The PDK used here is IHP SG13G2 with a modified .lib file: the timing, capacitance and power values were changed, while the .lef, .gds and wire RC files are unchanged. All results below are for the modified .lib, and differ from what the original PDK gives.

[config.mk]
export PLATFORM = ihp-sg13g2
export DESIGN_NAME = branch_resolve_unit
export DESIGN_NICKNAME = d
export VERILOG_FILES = /design/src/rtl/branch_resolve_unit.sv
export SDC_FILE = /design/constraint.sdc
export NUM_CORES = 1
export LEC_CHECK = 0
export BUFFER_PORTS_ARGS = -buffer_cell sg13g2_buf_1
export CORE_AREA = 20 20 477 480
export DETAILED_ROUTE_END_ITERATION = 10
export DIE_AREA = 0 0 497 500
export LIB_FILES = /design/modified/sg13g2_stdcell_typ_1p20V_25C.lib
export SLEW_MARGIN = 0
export SYNTH_ARGS = -nofsm -noshare
export SYNTH_HDL_FRONTEND = slang
export SYNTH_SLANG_ARGS = --single-unit
[constraint.sdc]
create_clock -name clk -period 3 [get_ports clk]
set_input_delay 0.3 -clock clk [delete_from_list [all_inputs] [get_ports clk]]
set_output_delay 0.3 -clock clk [all_outputs]
set_load 0.02 [all_outputs]
[src/rtl/branch_resolve_unit.sv]
// Branch resolution: in-order prediction FIFO checked against EX results, with redirect, flush and predictor training.
// Define BRANCH_STATS_EN to add saturating branch/mispredict counters (stat_branches, stat_mispred).
module branch_resolve_unit #(
    parameter int DEPTH        = 4,
    parameter int FLUSH_CYCLES = 2
) (
    input  logic        clk,
    input  logic        reset,
    input  logic        pred_valid,
    output logic        pred_ready,
    input  logic [63:0] pred_pc,
    input  logic        pred_taken,
    input  logic [63:0] pred_target,
    input  logic        res_valid,
    output logic        res_ready,
    input  logic [63:0] res_pc,
    input  logic        res_taken,
    input  logic [63:0] res_target,
    output logic        redirect_valid,
    output logic [63:0] redirect_pc,
    output logic        flush,
    output logic        upd_valid,
    input  logic        upd_ready,
    output logic [63:0] upd_pc,
    output logic        upd_taken,
    output logic        err_seq
`ifdef BRANCH_STATS_EN
    ,
    output logic [31:0] stat_branches,
    output logic [31:0] stat_mispred
`endif
);

    localparam int PTR_W = $clog2(DEPTH);
    localparam int CNT_W = PTR_W + 1;

    typedef enum logic {ST_RUN, ST_FLUSH} state_t;

    logic [63:0]      pc_mem  [DEPTH];
    logic             tkn_mem [DEPTH];
    logic [63:0]      tgt_mem [DEPTH];

    state_t           state_reg;
    logic [2:0]       flush_cnt_reg;
    logic [PTR_W-1:0] wr_ptr_reg;
    logic [PTR_W-1:0] rd_ptr_reg;
    logic [CNT_W-1:0] count_reg;
    logic             redirect_valid_reg;
    logic [63:0]      redirect_pc_reg;
    logic             flush_reg;
    logic             upd_valid_reg;
    logic [63:0]      upd_pc_reg;
    logic             upd_taken_reg;
    logic             err_seq_reg;

    logic             empty;
    logic             full;
    logic             in_run;
    logic             upd_stall;
    logic             pop;
    logic             push;
    logic [63:0]      head_pc;
    logic             head_taken;
    logic [63:0]      head_tgt;
    logic             pc_err;
    logic             mispredict;
    logic             empty_err;
    logic [63:0]      redirect_pc_next;

    always_comb begin
        empty      = (count_reg == '0);
        full       = (count_reg == CNT_W'(DEPTH));
        in_run     = (state_reg == ST_RUN);
        upd_stall  = upd_valid_reg & ~upd_ready;
        res_ready  = ~empty & ~upd_stall & in_run;
        pop        = res_valid & res_ready;
        pred_ready = in_run & (~full | pop);
        push       = pred_valid & pred_ready;

        head_pc    = pc_mem[rd_ptr_reg];
        head_taken = tkn_mem[rd_ptr_reg];
        head_tgt   = tgt_mem[rd_ptr_reg];

        // A PC mismatch means the pipelines lost sync; recover the same way as a wrong guess.
        pc_err     = (head_pc != res_pc);
        mispredict = pop & (pc_err | (head_taken != res_taken) |
                            (head_taken & res_taken & (head_tgt != res_target)));
        empty_err  = res_valid & empty & in_run;

        redirect_pc_next = res_taken ? res_target : (res_pc + 64'd4);
    end

    // Storage carries no reset; the pointers alone define what is valid.
    always_ff @(posedge clk) begin
        if (push) begin
            pc_mem[wr_ptr_reg]  <= pred_pc;
            tkn_mem[wr_ptr_reg] <= pred_taken;
            tgt_mem[wr_ptr_reg] <= pred_target;
        end
    end

    always_ff @(posedge clk) begin
        if (!reset) begin
            state_reg          <= ST_RUN;
            flush_cnt_reg      <= '0;
            wr_ptr_reg         <= '0;
            rd_ptr_reg         <= '0;
            count_reg          <= '0;
            redirect_valid_reg <= 1'b0;
            redirect_pc_reg    <= '0;
            flush_reg          <= 1'b0;
            upd_valid_reg      <= 1'b0;
            upd_pc_reg         <= '0;
            upd_taken_reg      <= 1'b0;
            err_seq_reg        <= 1'b0;
        end else begin
            redirect_valid_reg <= mispredict;
            if (mispredict)
                redirect_pc_reg <= redirect_pc_next;

            // Mispredict squashes every queued prediction, including one pushed this cycle.
            if (mispredict) begin
                wr_ptr_reg <= '0;
                rd_ptr_reg <= '0;
                count_reg  <= '0;
            end else begin
                if (push)
                    wr_ptr_reg <= wr_ptr_reg + 1'b1;
                if (pop)
                    rd_ptr_reg <= rd_ptr_reg + 1'b1;
                case ({push, pop})
                    2'b10:   count_reg <= count_reg + 1'b1;
                    2'b01:   count_reg <= count_reg - 1'b1;
                    default: count_reg <= count_reg;
                endcase
            end

            case (state_reg)
                ST_RUN: begin
                    if (mispredict) begin
                        state_reg     <= ST_FLUSH;
                        flush_cnt_reg <= 3'(FLUSH_CYCLES);
                        flush_reg     <= 1'b1;
                    end
                end
                ST_FLUSH: begin
                    if (flush_cnt_reg == 3'd1) begin
                        state_reg     <= ST_RUN;
                        flush_cnt_reg <= '0;
                        flush_reg     <= 1'b0;
                    end else begin
                        flush_cnt_reg <= flush_cnt_reg - 1'b1;
                    end
                end
                default: begin
                    state_reg     <= ST_RUN;
                    flush_cnt_reg <= '0;
                    flush_reg     <= 1'b0;
                end
            endcase

            if (pop) begin
                upd_valid_reg <= 1'b1;
                upd_pc_reg    <= res_pc;
                upd_taken_reg <= res_taken;
            end else if (upd_ready) begin
                upd_valid_reg <= 1'b0;
            end

            if ((pop & pc_err) | empty_err)
                err_seq_reg <= 1'b1;
        end
    end

    assign redirect_valid = redirect_valid_reg;
    assign redirect_pc    = redirect_pc_reg;
    assign flush          = flush_reg;
    assign upd_valid      = upd_valid_reg;
    assign upd_pc         = upd_pc_reg;
    assign upd_taken      = upd_taken_reg;
    assign err_seq        = err_seq_reg;

`ifdef BRANCH_STATS_EN
    logic [31:0] stat_branches_reg;
    logic [31:0] stat_mispred_reg;

    always_ff @(posedge clk) begin
        if (!reset) begin
            stat_branches_reg <= '0;
            stat_mispred_reg  <= '0;
        end else begin
            if (pop && stat_branches_reg != 32'hFFFF_FFFF)
                stat_branches_reg <= stat_branches_reg + 1'b1;
            if (mispredict && stat_mispred_reg != 32'hFFFF_FFFF)
                stat_mispred_reg <= stat_mispred_reg + 1'b1;
        end
    end

    assign stat_branches = stat_branches_reg;
    assign stat_mispred  = stat_mispred_reg;
`endif

endmodule

[ihp-sg13g2_excerpts/config.mk]
# Some lines of ihp-sg13g2/config.mk
# The design's config.mk overrides what is set with ?=.
export DONT_USE_CELLS += \
sg13g2_lgcp_1 \
sg13g2_sighold \
sg13g2_slgcp_1 \
sg13g2_dfrbp_2
export IO_PLACER_V ?= Metal2
export IO_PLACER_H ?= Metal3
export MIN_ROUTING_LAYER    ?= Metal2
export MAX_ROUTING_LAYER    ?= Metal5
[ihp-sg13g2_excerpts/tech.lef]
# Some lines of ihp-sg13g2/lef/sg13g2_tech.lef
LAYER Metal1
  TYPE ROUTING ;
  DIRECTION HORIZONTAL ;
  PITCH 0.42 ;
  WIDTH 0.16 ;
END Metal1
LAYER Metal2
  TYPE ROUTING ;
  DIRECTION VERTICAL ;
  PITCH 0.48 ;
  WIDTH 0.20 ;
END Metal2
LAYER Metal3
  TYPE ROUTING ;
  DIRECTION HORIZONTAL ;
  PITCH 0.42 ;
  WIDTH 0.20 ;
END Metal3
LAYER Metal4
  TYPE ROUTING ;
  DIRECTION VERTICAL ;
  PITCH 0.48 ;
  WIDTH 0.20 ;
END Metal4
LAYER Metal5
  TYPE ROUTING ;
  DIRECTION HORIZONTAL ;
  PITCH 0.42 ;
  WIDTH 0.20 ;
END Metal5
# Some lines of ihp-sg13g2/lef/sg13g2_stdcell.lef
SITE CoreSite
  CLASS CORE ;
  SIZE 0.48 BY 3.78 ;
END CoreSite
[ihp-sg13g2_excerpts/setRC.tcl]
# Some lines of ihp-sg13g2/setRC.tcl
# Resistance in kohm and capacitance in pF, per um of wire. Final timing uses extracted values instead.
set_layer_rc -layer Metal2 -resistance 2.53519E-03 -capacitance 1.69121E-04
set_layer_rc -layer Metal3 -resistance 1.54329E-03 -capacitance 1.82832E-04
set_layer_rc -layer Metal4 -resistance 6.31424E-04 -capacitance 1.66454E-04
set_layer_rc -layer Metal5 -resistance 6.84051E-04 -capacitance 8.57431E-05
set_wire_rc -signal -resistance 2.07259E-03 -capacitance 1.73072E-04
set_wire_rc -clock -resistance 2.48603E-03 -capacitance 1.44812E-04
[ihp-sg13g2_excerpts/modified/cells.lib]
/* modified .lib: these are not the original PDK's values */
/* An excerpt, not the whole library; the values are the modified ones that the flow read. It holds,
   for a selection of cell families, the type with the most instances after synthesis of run 1. It
   also covers part of the worst setup path after synthesis of run 1. Delay tables are given for
   some arcs of that path, cut to the rows and columns near its slews and loads. Where several
   tables fit an arc's edges, the slowest sets its delay; tables that set no delay on this path are
   left out. The other tables are samples, cut to their first index points. Other cells, attributes
   and tables are omitted. */
/* /design/modified/sg13g2_stdcell_typ_1p20V_25C.lib (modified) */
library (sg13g2_stdcell_typ_1p20V_25C) {
  delay_model : table_lookup;
  capacitive_load_unit (1,pf);
  leakage_power_unit : "1pW";
  time_unit : "1ns";
  voltage_unit : "1V";
  nom_voltage : 1.2;
  power_lut_template (POWER_7x7ds1) {
    variable_1 : input_transition_time;
    variable_2 : total_output_net_capacitance;
  }
  lu_table_template (TIMING_DELAY_7x7ds1) {
    variable_1 : input_net_transition;
    variable_2 : total_output_net_capacitance;
  }
  power_lut_template (passive_POWER_7x1ds1) {
    variable_1 : input_transition_time;
  }
  cell (sg13g2_a21oi_1) {
    area : 9.072;
    cell_leakage_power : 195.756;
    pin (Y) {
      direction : "output";
      function : "!((A1*A2)+B1)";
      timing () {
        related_pin : "A1";
        timing_sense : negative_unate;
        timing_type : combinational;
        cell_rise (TIMING_DELAY_7x7ds1) {
          index_1 ("0.0186, 0.0966, 0.174");
          index_2 ("0.001, 0.0234");
          values ( \
            "0.0431574, 0.164407", \
            "0.066836, 0.194269", \
            "0.0797977, 0.219376" \
          );
        }
      }
    }
    pin (A1) {
      direction : "input";
      capacitance : 0.00250155;
    }
    pin (A2) {
      direction : "input";
      capacitance : 0.00253108;
    }
    pin (B1) {
      direction : "input";
      capacitance : 0.00238898;
    }
  }
  cell (sg13g2_and2_1) {
    area : 9.072;
    cell_leakage_power : 344.025;
    pin (X) {
      direction : "output";
      function : "(A*B)";
      timing () {
        related_pin : "A";
        timing_sense : positive_unate;
        timing_type : combinational;
        cell_rise (TIMING_DELAY_7x7ds1) {
          index_1 ("0.0186, 0.0966, 0.174");
          index_2 ("0.001, 0.0234");
          values ( \
            "0.0596677, 0.121574", \
            "0.0886385, 0.151421", \
            "0.10765, 0.171176" \
          );
        }
      }
    }
    pin (A) {
      direction : "input";
      capacitance : 0.0022883;
    }
    pin (B) {
      direction : "input";
      capacitance : 0.00228251;
    }
  }
  cell (sg13g2_buf_1) {
    area : 7.2576;
    cell_leakage_power : 176.507;
    pin (X) {
      direction : "output";
      function : "A";
      internal_power () {
        related_pin : "A";
        rise_power (POWER_7x7ds1) {
          index_1 ("0.0186, 0.0966, 0.174");
          index_2 ("0.001, 0.0234");
          values ( \
            "0.00651444, 0.00698184", \
            "0.00620508, 0.00658819", \
            "0.00624839, 0.00652943" \
          );
        }
      }
    }
    pin (A) {
      direction : "input";
      capacitance : 0.00172018;
    }
  }
  cell (sg13g2_buf_8) {
    area : 23.5872;
    pin (X) {
      direction : "output";
      function : "A";
      timing () {
        related_pin : "A";
        timing_sense : positive_unate;
        timing_type : combinational;
        cell_rise (TIMING_DELAY_7x7ds1) {
          index_1 ("0.0966, 0.174, 0.3294");
          index_2 ("0.001, 0.1872");
          values ( \
            "0.111477, 0.199557", \
            "0.140748, 0.231165", \
            "0.183074, 0.278802" \
          );
        }
      }
    }
    pin (A) {
      direction : "input";
      capacitance : 0.00650999;
    }
  }
  cell (sg13g2_dfrbpq_1) {
    area : 48.9888;
    cell_leakage_power : 1072.08;
    pin (Q) {
      direction : "output";
      function : "IQ";
      timing () {
        related_pin : "CLK";
        timing_sense : non_unate;
        timing_type : rising_edge;
        cell_rise (TIMING_DELAY_7x7ds1) {
          index_1 ("0.0186, 0.0966");
          index_2 ("0.001, 0.0234");
          values ( \
            "0.187574, 0.265867", \
            "0.23266, 0.311642" \
          );
        }
      }
    }
    pin (CLK) {
      direction : "input";
      capacitance : 0.00199417;
      internal_power () {
        rise_power (passive_POWER_7x1ds1) {
          index_1 ("0.0186, 0.0966, 0.174");
          values ( \
            "0.0133666, 0.0128992, 0.0129311" \
          );
        }
      }
    }
    pin (D) {
      direction : "input";
      capacitance : 0.00102213;
    }
    pin (RESET_B) {
      direction : "input";
      capacitance : 0.0036624;
    }
    ff (IQ,IQN) {
      clear : "RESET_B'";
      clocked_on : "CLK";
      next_state : "D";
    }
  }
  cell (sg13g2_inv_1) {
    area : 5.4432;
    cell_leakage_power : 88.8345;
    pin (Y) {
      direction : "output";
      function : "!(A)";
    }
    pin (A) {
      direction : "input";
      capacitance : 0.00263805;
    }
  }
  cell (sg13g2_inv_2) {
    area : 7.2576;
    pin (Y) {
      direction : "output";
      function : "!(A)";
      timing () {
        related_pin : "A";
        timing_sense : negative_unate;
        timing_type : combinational;
        cell_fall (TIMING_DELAY_7x7ds1) {
          index_1 ("0.0186, 0.0966");
          index_2 ("0.001, 0.0468, 0.078");
          values ( \
            "0.0192061, 0.0795503, 0.117833", \
            "0.0379821, 0.130146, 0.172094" \
          );
        }
      }
    }
    pin (A) {
      direction : "input";
      capacitance : 0.00522089;
    }
  }
  cell (sg13g2_mux2_1) {
    area : 18.144;
    cell_leakage_power : 283.29;
    pin (X) {
      direction : "output";
      function : "(!S*A0)+(S*A1)";
      internal_power () {
        related_pin : "S";
        rise_power (POWER_7x7ds1) {
          index_1 ("0.0186, 0.0966");
          index_2 ("0.001, 0.0234");
          values ( \
            "0.00717065, 0.00747132", \
            "0.00709849, 0.00738392" \
          );
        }
      }
    }
    pin (A0) {
      direction : "input";
      capacitance : 0.00228005;
    }
    pin (A1) {
      direction : "input";
      capacitance : 0.00236538;
    }
    pin (S) {
      direction : "input";
      capacitance : 0.00414125;
    }
  }
  cell (sg13g2_mux4_1) {
    area : 38.1024;
    pin (X) {
      direction : "output";
      function : "(A0*(!S0*!S1))+(A1*(S0*!S1))+(A2*(!S0*S1))+(A3*(S0*S1))";
      timing () {
        related_pin : "S0";
        timing_sense : negative_unate;
        timing_type : combinational;
        when : "(A2 * !A3 * S1)";
        cell_fall (TIMING_DELAY_7x7ds1) {
          index_1 ("0.0186, 0.0966, 0.174");
          index_2 ("0.001, 0.0234");
          values ( \
            "0.18899, 0.267506", \
            "0.227395, 0.305774", \
            "0.251894, 0.330188" \
          );
        }
      }
    }
    pin (A0) {
      direction : "input";
      capacitance : 0.00228157;
    }
    pin (A1) {
      direction : "input";
      capacitance : 0.00226299;
    }
    pin (A2) {
      direction : "input";
      capacitance : 0.00228046;
    }
    pin (A3) {
      direction : "input";
      capacitance : 0.0023311;
    }
    pin (S0) {
      direction : "input";
      capacitance : 0.006764;
    }
    pin (S1) {
      direction : "input";
      capacitance : 0.0041148;
    }
  }
  cell (sg13g2_nand2_1) {
    area : 7.2576;
    cell_leakage_power : 120.243;
    pin (Y) {
      direction : "output";
      function : "!(A*B)";
    }
    pin (A) {
      direction : "input";
      capacitance : 0.00227988;
    }
    pin (B) {
      direction : "input";
      capacitance : 0.00235271;
    }
  }
  cell (sg13g2_nand4_1) {
    area : 10.8864;
    pin (Y) {
      direction : "output";
      function : "!(A*B*C*D)";
      timing () {
        related_pin : "B";
        timing_sense : negative_unate;
        timing_type : combinational;
        cell_fall (TIMING_DELAY_7x7ds1) {
          index_1 ("0.0186, 0.0966");
          index_2 ("0.001, 0.0234");
          values ( \
            "0.067662, 0.236738", \
            "0.0922493, 0.267164" \
          );
        }
      }
    }
    pin (A) {
      direction : "input";
      capacitance : 0.00226811;
    }
    pin (B) {
      direction : "input";
      capacitance : 0.00237817;
    }
    pin (C) {
      direction : "input";
      capacitance : 0.00239297;
    }
    pin (D) {
      direction : "input";
      capacitance : 0.00236948;
    }
  }
  cell (sg13g2_nor2_1) {
    area : 7.2576;
    cell_leakage_power : 123.556;
    pin (Y) {
      direction : "output";
      function : "!(A+B)";
    }
    pin (A) {
      direction : "input";
      capacitance : 0.00294946;
    }
    pin (B) {
      direction : "input";
      capacitance : 0.00283149;
    }
  }
  cell (sg13g2_nor4_2) {
    area : 21.7728;
    pin (Y) {
      direction : "output";
      function : "!(A+B+C+D)";
      timing () {
        related_pin : "A";
        timing_sense : negative_unate;
        timing_type : combinational;
        cell_rise (TIMING_DELAY_7x7ds1) {
          index_1 ("0.0186, 0.0966, 0.174, 0.3294");
          index_2 ("0.001, 0.0468");
          values ( \
            "0.101196, 0.351364", \
            "0.124361, 0.375029", \
            "0.139516, 0.392805", \
            "0.160103, 0.424036" \
          );
        }
      }
    }
    pin (A) {
      direction : "input";
      capacitance : 0.00558611;
    }
    pin (B) {
      direction : "input";
      capacitance : 0.00554565;
    }
    pin (C) {
      direction : "input";
      capacitance : 0.0055019;
    }
    pin (D) {
      direction : "input";
      capacitance : 0.00536795;
    }
  }
  cell (sg13g2_o21ai_1) {
    area : 9.072;
    cell_leakage_power : 165.898;
    pin (Y) {
      direction : "output";
      function : "!((A1+A2)*B1)";
      timing () {
        related_pin : "A2";
        timing_sense : negative_unate;
        timing_type : combinational;
        cell_rise (TIMING_DELAY_7x7ds1) {
          index_1 ("0.0186, 0.0966");
          index_2 ("0.001, 0.0234");
          values ( \
            "0.0760289, 0.281273", \
            "0.114267, 0.32759" \
          );
        }
      }
    }
    pin (A1) {
      direction : "input";
      capacitance : 0.00340527;
    }
    pin (A2) {
      direction : "input";
      capacitance : 0.00337401;
    }
    pin (B1) {
      direction : "input";
      capacitance : 0.00324173;
    }
  }
  cell (sg13g2_or2_1) {
    area : 9.072;
    cell_leakage_power : 142.47;
    pin (X) {
      direction : "output";
      function : "(A+B)";
      timing () {
        related_pin : "A";
        timing_sense : positive_unate;
        timing_type : combinational;
        cell_rise (TIMING_DELAY_7x7ds1) {
          index_1 ("0.0186, 0.0966, 0.174");
          index_2 ("0.001, 0.0234");
          values ( \
            "0.0721494, 0.156596", \
            "0.119719, 0.204836", \
            "0.150396, 0.236626" \
          );
        }
      }
    }
    pin (A) {
      direction : "input";
      capacitance : 0.00237;
    }
    pin (B) {
      direction : "input";
      capacitance : 0.00220524;
    }
  }
  cell (sg13g2_tiehi) {
    area : 7.2576;
    cell_leakage_power : 69.0987;
    pin (L_HI) {
      direction : "output";
      function : "1";
    }
  }
  cell (sg13g2_xnor2_1) {
    area : 14.5152;
    cell_leakage_power : 364.214;
    pin (Y) {
      direction : "output";
      function : "!(A^B)";
    }
    pin (A) {
      direction : "input";
      capacitance : 0.00460987;
    }
    pin (B) {
      direction : "input";
      capacitance : 0.00417241;
    }
  }
  cell (sg13g2_xor2_1) {
    area : 14.5152;
    pin (X) {
      direction : "output";
      function : "(A^B)";
      timing () {
        related_pin : "B";
        timing_sense : positive_unate;
        timing_type : combinational;
        when : "!A";
        cell_fall (TIMING_DELAY_7x7ds1) {
          index_1 ("0.0186, 0.0966, 0.174");
          index_2 ("0.001, 0.0234");
          values ( \
            "0.0898706, 0.157482", \
            "0.124518, 0.193733", \
            "0.148111, 0.219067" \
          );
        }
      }
    }
    pin (A) {
      direction : "input";
      capacitance : 0.00471112;
    }
    pin (B) {
      direction : "input";
      capacitance : 0.0042112;
    }
  }
}
# results with the modified .lib
# After elaboration in Yosys (flattened, before gate mapping)
# Memories as Yosys holds them, arrays and structs flattened. A register that Yosys moved wholly into a read port is not among the register bits.
# Cells that the tools add are included.
# totals
reg_bits	144
ram_bits	516
in_bits	263
out_inout_bits	135
word_cells	78
memories	3
# classes
addsub	6
n_eq_ne	9
n_mux	21
n_bitwise	22
n_reduce_logical	5
# memory_table
memory	words	word_bits	read_ports	rd_clocked_by_memory_dff	write_ports	line	text
pc_mem	4	64	1	1	1	39	logic [63:0] pc_mem [DEPTH];
tgt_mem	4	64	1	1	1	41	logic [63:0] tgt_mem [DEPTH];
tkn_mem	4	1	1	1	1	40	logic tkn_mem [DEPTH];
# op_table
operator	n
$ne 64x64->1	2
$add 64x3->64 const B	1
$mux 64	1
$and 1x1->1	12
$mux 2	6
$pmux 3 s2	2
$mux 1	8
$mux 3	2
$not 1->1	6
$sub 3x1->3 const B	2
$add 2x1->2 const B	2
$ne 2x1->1 const B	2
$or 1x1->1	4
$pmux 1 s2	2
$reduce_bool 2->1	2
$add 3x1->3 const B	1
$eq 3x1->1 const B	1
$eq 3x3->1 const B	1
$logic_not 3->1	1
$eq 2x1->1 const B	1
$eq 2x2->1 const B	1
$reduce_and 2->1	1
$reduce_or 2->1	1
$ne 1x1->1	1

# Depth between registers and ports, before layout
# Gate-level depths: netlist of run 1.
# depth
ltp_word	11
mapped_depth	16
mapped_depth_nobuf	9

# Worst setup path after synthesis of run 1
# OpenSTA, ideal clock, no wires.
# synth_path
path_kind	register to register
start	register with a tool-made name
end	register redirect_pc_reg[53], in the netlist redirect_pc[53]
setup_time_ns	0.145
t_arrival_ns	2.022
required_ns	2.855
slack_ns	0.833
stages_incl_launch_ff	16
n_path_buf	7
synth_period_minus_slack_ns	2.167
path_cell_list	dfrbpq_1 > buf_16 > buf_16 > buf_16 > mux4_1 > xor2_1 > nor4_2 > nand4_1 > nor4_2 > buf_8 > inv_2 > o21ai_1 > buf_8 > buf_16 > buf_16 > mux2_1
# synth_rtl
item	line	text
end signal: assignment	119	redirect_pc_reg <= redirect_pc_next;
end: declaration	49	logic [63:0] redirect_pc_reg;

# Cells and area after synthesis of run 1, for the excerpt's cell types
# synth_cell_usage
cell	n	total_area_um2
dfrbpq_1	662	32430.6
mux2_1	636	11539.6
buf_1	250	1814.4
nand2_1	197	1429.7
a21oi_1	147	1333.6
nor2_1	128	929.0
xnor2_1	112	1625.7
mux4_1	104	3962.6
and2_1	93	843.7
xor2_1	43	624.2
inv_1	43	234.1
nand4_1	39	424.6
o21ai_1	38	344.7
buf_8	24	566.1
or2_1	13	117.9
nor4_2	3	65.3
inv_2	2	14.5
tiehi	1	7.3
other types (19)	293	3933.1
all cells	2828	62240.7

# Slew, load and delay along the worst setup path after synthesis of run 1
# OpenSTA, ideal clock, no wires.
# synth_path_start
path_kind	register to register
launch_clock_arrival_ns	0.0000
# synth_arcs
cell	arc	edges	in_slew_ns	load_cap_pF	cell_delay_ns
dfrbpq_1	CLK to Q	rise to rise	0.0000	0.0132	0.2193
buf_16	A to X	rise to rise	0.0767	0.0835	0.1196
buf_16	A to X	rise to rise	0.0438	0.0852	0.1010
buf_16	A to X	rise to rise	0.0428	0.0831	0.0999
mux4_1	S0 to X	rise to fall	0.0421	0.0041	0.2116
xor2_1	B to X	fall to fall	0.0408	0.0056	0.1138
nor4_2	A to Y	fall to rise	0.0667	0.0024	0.1234
nand4_1	B to Y	rise to fall	0.0797	0.0056	0.1230
nor4_2	A to Y	fall to rise	0.1002	0.0066	0.1558
buf_8	A to X	rise to rise	0.1134	0.0274	0.1304
inv_2	A to Y	rise to fall	0.0374	0.0056	0.0306
o21ai_1	A2 to Y	fall to rise	0.0202	0.0066	0.1284
buf_8	A to X	rise to rise	0.1335	0.0396	0.1440
buf_16	A to X	rise to rise	0.0452	0.0598	0.0958
buf_16	A to X	rise to rise	0.0355	0.0418	0.0860
mux2_1	S to X	rise to fall	0.0299	0.0010	0.1392
# synth_path_end
t_arrival_ns	2.0218
required_ns	2.8548
slack_ns	0.8329

# results with the modified .lib
==> results.yml, run 1 <==
status:
  status: "finished with violations"
  violations: "fanout limit"
drt:
  firstDrtPassIters: 4
  ant_nets: 0
  drt-metal2-wl_um: 81940
  wl_um: 165100
  drc: 0
  avgViaCountPerCell: 5.885
  routedWlPerCell_um: 41.81
  dr_wl_metal4_um: 3884
  num_vias: 23240
  drtIter0Drc: 1202
  dr_wl_metal3_um: 79060
global_route:
  grt_usage: 0.08424
  antenna_found_initial: 22
  grt_pass1_wl_um: 227000
  grt_max_degree: 17
  gr-total-overflow: 0
  first_global_vias: 24880
die:
  taps: 0
  core-area_mm2: 0.2071
  die_height_um: 500
  die_area_mm2: 0.2485
  rows: 120
  pin_count: 398
  start_util: 0.3006
  die_w_um: 497
critical_path:
  cp.buffers_inverters: 8
  worst_ep_arrival_time_ps: 3060
  critPathSlowestCell: "dfrbpq_2"
  r2r-end: "redirect_pc[52]"
  end_kind: "register"
  start_kind: "register"
  worst_path_dominant_cell_family: "buffers and inverters"
  critPathMaxStageDelay_ps: 360
  r2r_cells: 16
  crit_required_ps: 3250
  cp_max_fo: 7
  crit_type: "reg -> reg"
  reg2reg_slack_ps: 190
  path_cells: "buf_8 -> buf_4 -> buf_2 -> mux4_1 -> xnor2_1 -> nand4_1 -> buf_2 -> nor3_1 -> and4_1 -> a21oi_2 -> o21ai_1 -> buf_2 -> buf_8 -> buf_8 -> buf_4 -> mux2_1"
sta:
  rsz0062_at_grt: "false"
  period_minus_slack_ps: 2808
  holdWs_ps: 143.4
  timing.fmax_ghz: 0.3562
  finalClockSkew_ps: 12.12
  fin_crit_sh: 0.9359
  hold_viol: 0
  slew-limit-headroom: 0.8413
  worstMarginPinSlew_ps: 398.0
  drv_slew: 0
  drv_fanout: 1
  fin_tns_setup_ps: 0
  final-setup-viol-count: 0
pwr:
  ir_drop_uv: 9443
  p_per_area_mw_per_mm2: 493.0
  p_leak_nw: 10930
cts:
  numCtsBuffers: 100
  hold_buffers: 0
  tritoncts: "built"
  cts.sinks: 662
  clock_path_buffers: 3
  ctsHtreeMaxLevel: 4
  ctsRootBufferMaster: "buf_16"
  clock_latency_ps: 400
  path_clk_slew_ps: 30
yosys:
  avgSynthCellArea_um2: 22.01
  ys_types: 37
  synth-seq-cells: 662
  yosysWarnings: 1
  syn_area_mm2: 0.06224
  synth_cells: 2828
  yosysSeqAreaShare: 0.5211
min_path:
  min_path_cells: 2
  min_to: "tgt_mem[1][52]"
  hp-class: "in -> reg"
  hp-start: "pred_target[52]"
cells_and_area:
  syn_to_final_growth_pct: 18.27
  final_nets: 4196
  layout_common_cells: "662 x tiehi, 660 x dfrbpq_1, 636 x mux2_1"
  utilization: 0.3555
  top_regs: "pc_mem x256, tgt_mem x256"
  final_common_cell: "tiehi"
  drive_above_1_share: 0.05627
place:
  place_congestion: 0.5618
  portBuffers: 397
  dp_hpwl_um: 139300
flow_run:
  cap_violations: 0
[final cells by class]
cell class,instances,area (um^2)
diodes,4,21.77
clock buffers,113,5126
clock inverters,1,7.258
fillers,12810,133400
inverters,46,259.5
multi-input cells,1733,25190
flip-flops and latches,662,32430
tie cells,662,4805
repair buffers,728,5772
[per-layer routing]
metal	vias to the layer above	part of all wire	global-route usage
Metal3	421	0.48	0.1453
Metal1	11900	-	-
Metal2	10890	0.50	0.1943
Metal5	-	0.0013	0
Metal4	30	0.024	0.001796
[metrics by stage]
| step | cell area (um^2) | instances | setup WS [ps] | power (mW) |
|---|---|---|---|---|
| detailed placement | 68010 | 3825 | -377.1 | 27.79 |
| finish | 73610 | 3949 | 192.3 | 36.29 |
| floorplan | 67040 | 3489 | 832.9 | 25.71 |
| global placement | 68010 | 3825 | -345.9 | 27.67 |
| global route | 73610 | 3948 | 12.43 | 37.51 |
| CTS | 73340 | 3941 | 2.000 | 36.31 |
[cell families (layout without fill, tap and decap cells)]
kind of cell    count (synthesis)  after routing  share of synthesized area
mux                           740            740                     0.2491
flops                         662            662                     0.5211
simple gates                  622            622                    0.08556
buf+inv                       432            888                    0.07474
compound gates                216            216                    0.03331
xor+xnor                      155            155                    0.03615
other cells                     1            666                  0.0001166
[worst register-to-register path, delay by kind of cell, from the launching register on]
kind	cells	stage delay, ps
compound gates	2	210
xor+xnor	1	150
buf+inv	8	1110
flops	1	360
mux	2	400
simple gates	3	430
[power by group]
| group | internal [mW] | switching [mW] | total (mW) |
|---|---|---|---|
| Combinational | 3.36 | 2.88 | 6.25 |
| Sequential | 20.3 | 1.20 | 21.5 |
| Clock | 6.21 | 2.33 | 8.55 |
| Total | 29.9 | 6.41 | 36.3 |
[how the worst max path moves through the flow]
stage | from | to | cells past startpoint
final | register | redirect_pc[52] | 16
after global routing | register | redirect_pc[44] | 14
after CTS | register | redirect_pc[45] | 15
after detailed placement | register | redirect_pc[9] | 14
after global placement | register | redirect_pc[11] | 14
after floorplan | register | redirect_pc[53] | 15
[timing repair]
item	4_1_cts	5_1_grt
resized for setup	37	38
setup buffers	2	4
pin swaps	3	9
setup endpoints to repair	68	63
[synth_stat cells (all sizes together)]
cell type | instances | area (um^2)
nand3 | 40 | 362.9
mux2 | 636 | 11540
a22oi | 13 | 141.0
mux4 | 104 | 3963
nor3 | 22 | 214.1
or4 | 4 | 58.06
nand2 | 197 | 1430
a221oi | 13 | 188.7
nor2b | 24 | 217.7
xnor2 | 112 | 1626
inv | 46 | 259.5
nand2b | 22 | 199.6
xor2 | 43 | 624.2
and2 | 93 | 843.7
dfrbpq | 662 | 32430
nor2 | 128 | 929.0
nand3b | 6 | 76.20
or3 | 2 | 25.40
nor4 | 17 | 217.7
and4 | 10 | 145.2
nand4 | 39 | 424.6
and3 | 5 | 63.50
tiehi | 1 | 7.258
a21o | 4 | 50.80
or2 | 13 | 117.9
a21oi | 148 | 1348
buf | 386 | 4393
o21ai | 38 | 344.7
(Power assumes the default switching activity.)
==> run 2, diff against run 1 <==
- CORE_AREA: 20 20 477 480 -> 20 20 346 349
- DIE_AREA: 0 0 497 500 -> 0 0 366 369
- PLACE_DENSITY: unset -> 0.89
- RECOVER_POWER: unset -> 25
# results with the modified .lib
==> run 2 against run 1 <==
Compared with the run above: the run still ends with fanout limit unresolved; wire length shrank 9.2%; hold slack better by 6.3 ps; first-iteration DRC count increased by 48%; clock-buffer cell count is the same; setup slack worse by 100 ps; critical endpoint is now redirect_pc[26]; clock power is 1% lower; sequential share of layout area increased by 0.29 points.
==> results.yml, run 2 (synthesized netlist as in run 1, its figures left out) <==
status:
  status: "finished with violations"
  violations: "fanout limit"
drt:
  drc: 0
  drt-metal2-wl_um: 71540
  top_layer_used: "Metal5"
  ant_nets: 0
  firstDrtPassIters: 5
  avgViaCountPerCell: 6.280
  routedWlPerCell_um: 38.24
  num_vias: 24630
  drtIter0Drc: 1779
  dr_wl_metal3_um: 67610
  wl_um: 150000
  dr_wl_metal4_um: 9725
cells_and_area:
  drive_above_1_share: 0.04768
  final_nets: 4173
  antennaDiodeCount: 0
  final_common_cell: "tiehi"
  layout_common_cells: "662 x tiehi, 661 x dfrbpq_1, 644 x buf_1"
  syn_to_final_growth_pct: 17.48
  top_regs: "pc_mem x256, tgt_mem x256"
critical_path:
  worst_ep_arrival_time_ps: 3150
  start_kind: "register"
  path_cells: "buf_2 -> buf_2 -> buf_1 -> mux4_1 -> xnor2_1 -> nand4_1 -> nor2_1 -> nand4_1 -> nor4_2 -> a21oi_2 -> o21ai_1 -> buf_4 -> buf_2 -> mux2_1"
  crit_required_ps: 3240
  cp_max_fo: 8
  critPathSlowestCell: "buf_2"
  end_kind: "register"
  cpMostUsedCell: "buf_2"
  critPathMaxStageDelay_ps: 260
  crit_type: "reg -> reg"
sta:
  finalClockSkew_ps: 11.32
  final-setup-viol-count: 0
  fin_crit_sh: 0.9703
  period_minus_slack_ps: 2911
  worstMarginPinSlew_ps: 706.8
  drv_slew: 0
  hold_viol: 0
  timing.fmax_ghz: 0.3435
  fin_tns_setup_ps: 0
  holdWs_ps: 149.8
  slew-limit-headroom: 0.7181
  drv_fanout: 1
pwr:
  p_leak_nw: 3567
  ir_drop_uv: 6132
  p_per_area_mw_per_mm2: 496.7
die:
  die_area_mm2: 0.1351
  core-area_mm2: 0.1058
  die_height_um: 369
  start_util: 0.5883
  pin_count: 398
  rows: 86
  die_w_um: 366
  taps: 0
cts:
  clock_latency_ps: 390
  ctsHtreeMaxLevel: 4
  cts.sinks: 662
  path_clk_slew_ps: 30
  numCtsBuffers: 100
  tritoncts: "built"
  clock_path_buffers: 3
  ctsRootBufferMaster: "buf_16"
global_route:
  grt_max_degree: 17
  grt_usage: 0.1406
  antenna_found_initial: 3
  first_global_vias: 25330
  grt_pass1_wl_um: 211500
  gr-total-overflow: 0
place:
  place_congestion: 0.5821
  dp_hpwl_um: 120700
  portBuffers: 397
flow_run:
  cap_violations: 0
min_path:
  hp-class: "in -> reg"
run 2: cell count changes in the layout (fill, tap and decap cells not counted), sizes merged:
cell	delta
antennanp	-4
buf	-23
run 2: layout make-up:
| cell class | count | area [um^2] |
|---|---|---|
| timing repair buffer | 705 | 5316 |
| sequential | 662 | 32430 |
| clock inverter | 1 | 7.258 |
| clock buffer | 113 | 5126 |
| fill | 4319 | 32680 |
| tie | 662 | 4805 |
| inverter | 46 | 259.5 |
| multi-input combinational | 1733 | 25170 |
run 2: through the flow:
stage               power, mW  cells  setup WS [ps]  cell area [um^2]  utilization
detailed placement      27.67   3807          88.51             67840       0.6412
CTS                     36.12   3921          29.95             72970       0.6898
global placement        27.37   3807          107.4             67840       0.6412
floorplan               25.71   3489          832.9             67040            -
finish                  36.32   3922          88.96             73120       0.6911
global route            37.27   3922         -45.28             73120       0.6911
run 2: worst paths after layout:
kind | cells past startpoint | from | slack, ps | end
setup reg to reg | 14 | register | 90 | redirect_pc[26]
hold reg to reg | 2 | upd_pc[19] | 320 | upd_pc[19]
hold / removal | 2 | pred_target[6] | 150 | tgt_mem[1][6]
setup / recovery | 14 | register | 90 | redirect_pc[26]
run 2: worst max-delay path: cells and delay by family, from the launching register on:
kind / cells / cell delay (ps)
muxes: 2 / 440
DFF: 1 / 210
and+or+nand+nor: 4 / 650
xor gates and xnor gates: 1 / 90
AOI/OAI and AO/OA: 2 / 340
buffers and inverters: 5 / 1040
run 2: power breakdown:
part           switching (mW)  internal, mW
sequential               1.34          20.3
clock                    2.25          6.21
combinational            2.92          3.28
total                    6.51          29.8
run 2: repair_timing:
| item | 4_1_cts | 5_1_grt |
|---|---|---|
| endpoints found under the setup margin | 0 | 66 |
| hold buffers | 0 | 0 |
| gates resized for setup | 0 | 34 |
| setup buffers | 0 | 1 |
run 2: metal layers:
layer   vias to the layer above  track usage
Metal5                        -     0.002968
Metal4                       58      0.01275
Metal3                     1106       0.2301
Metal2                    11600       0.3258
Metal1                    11870            -
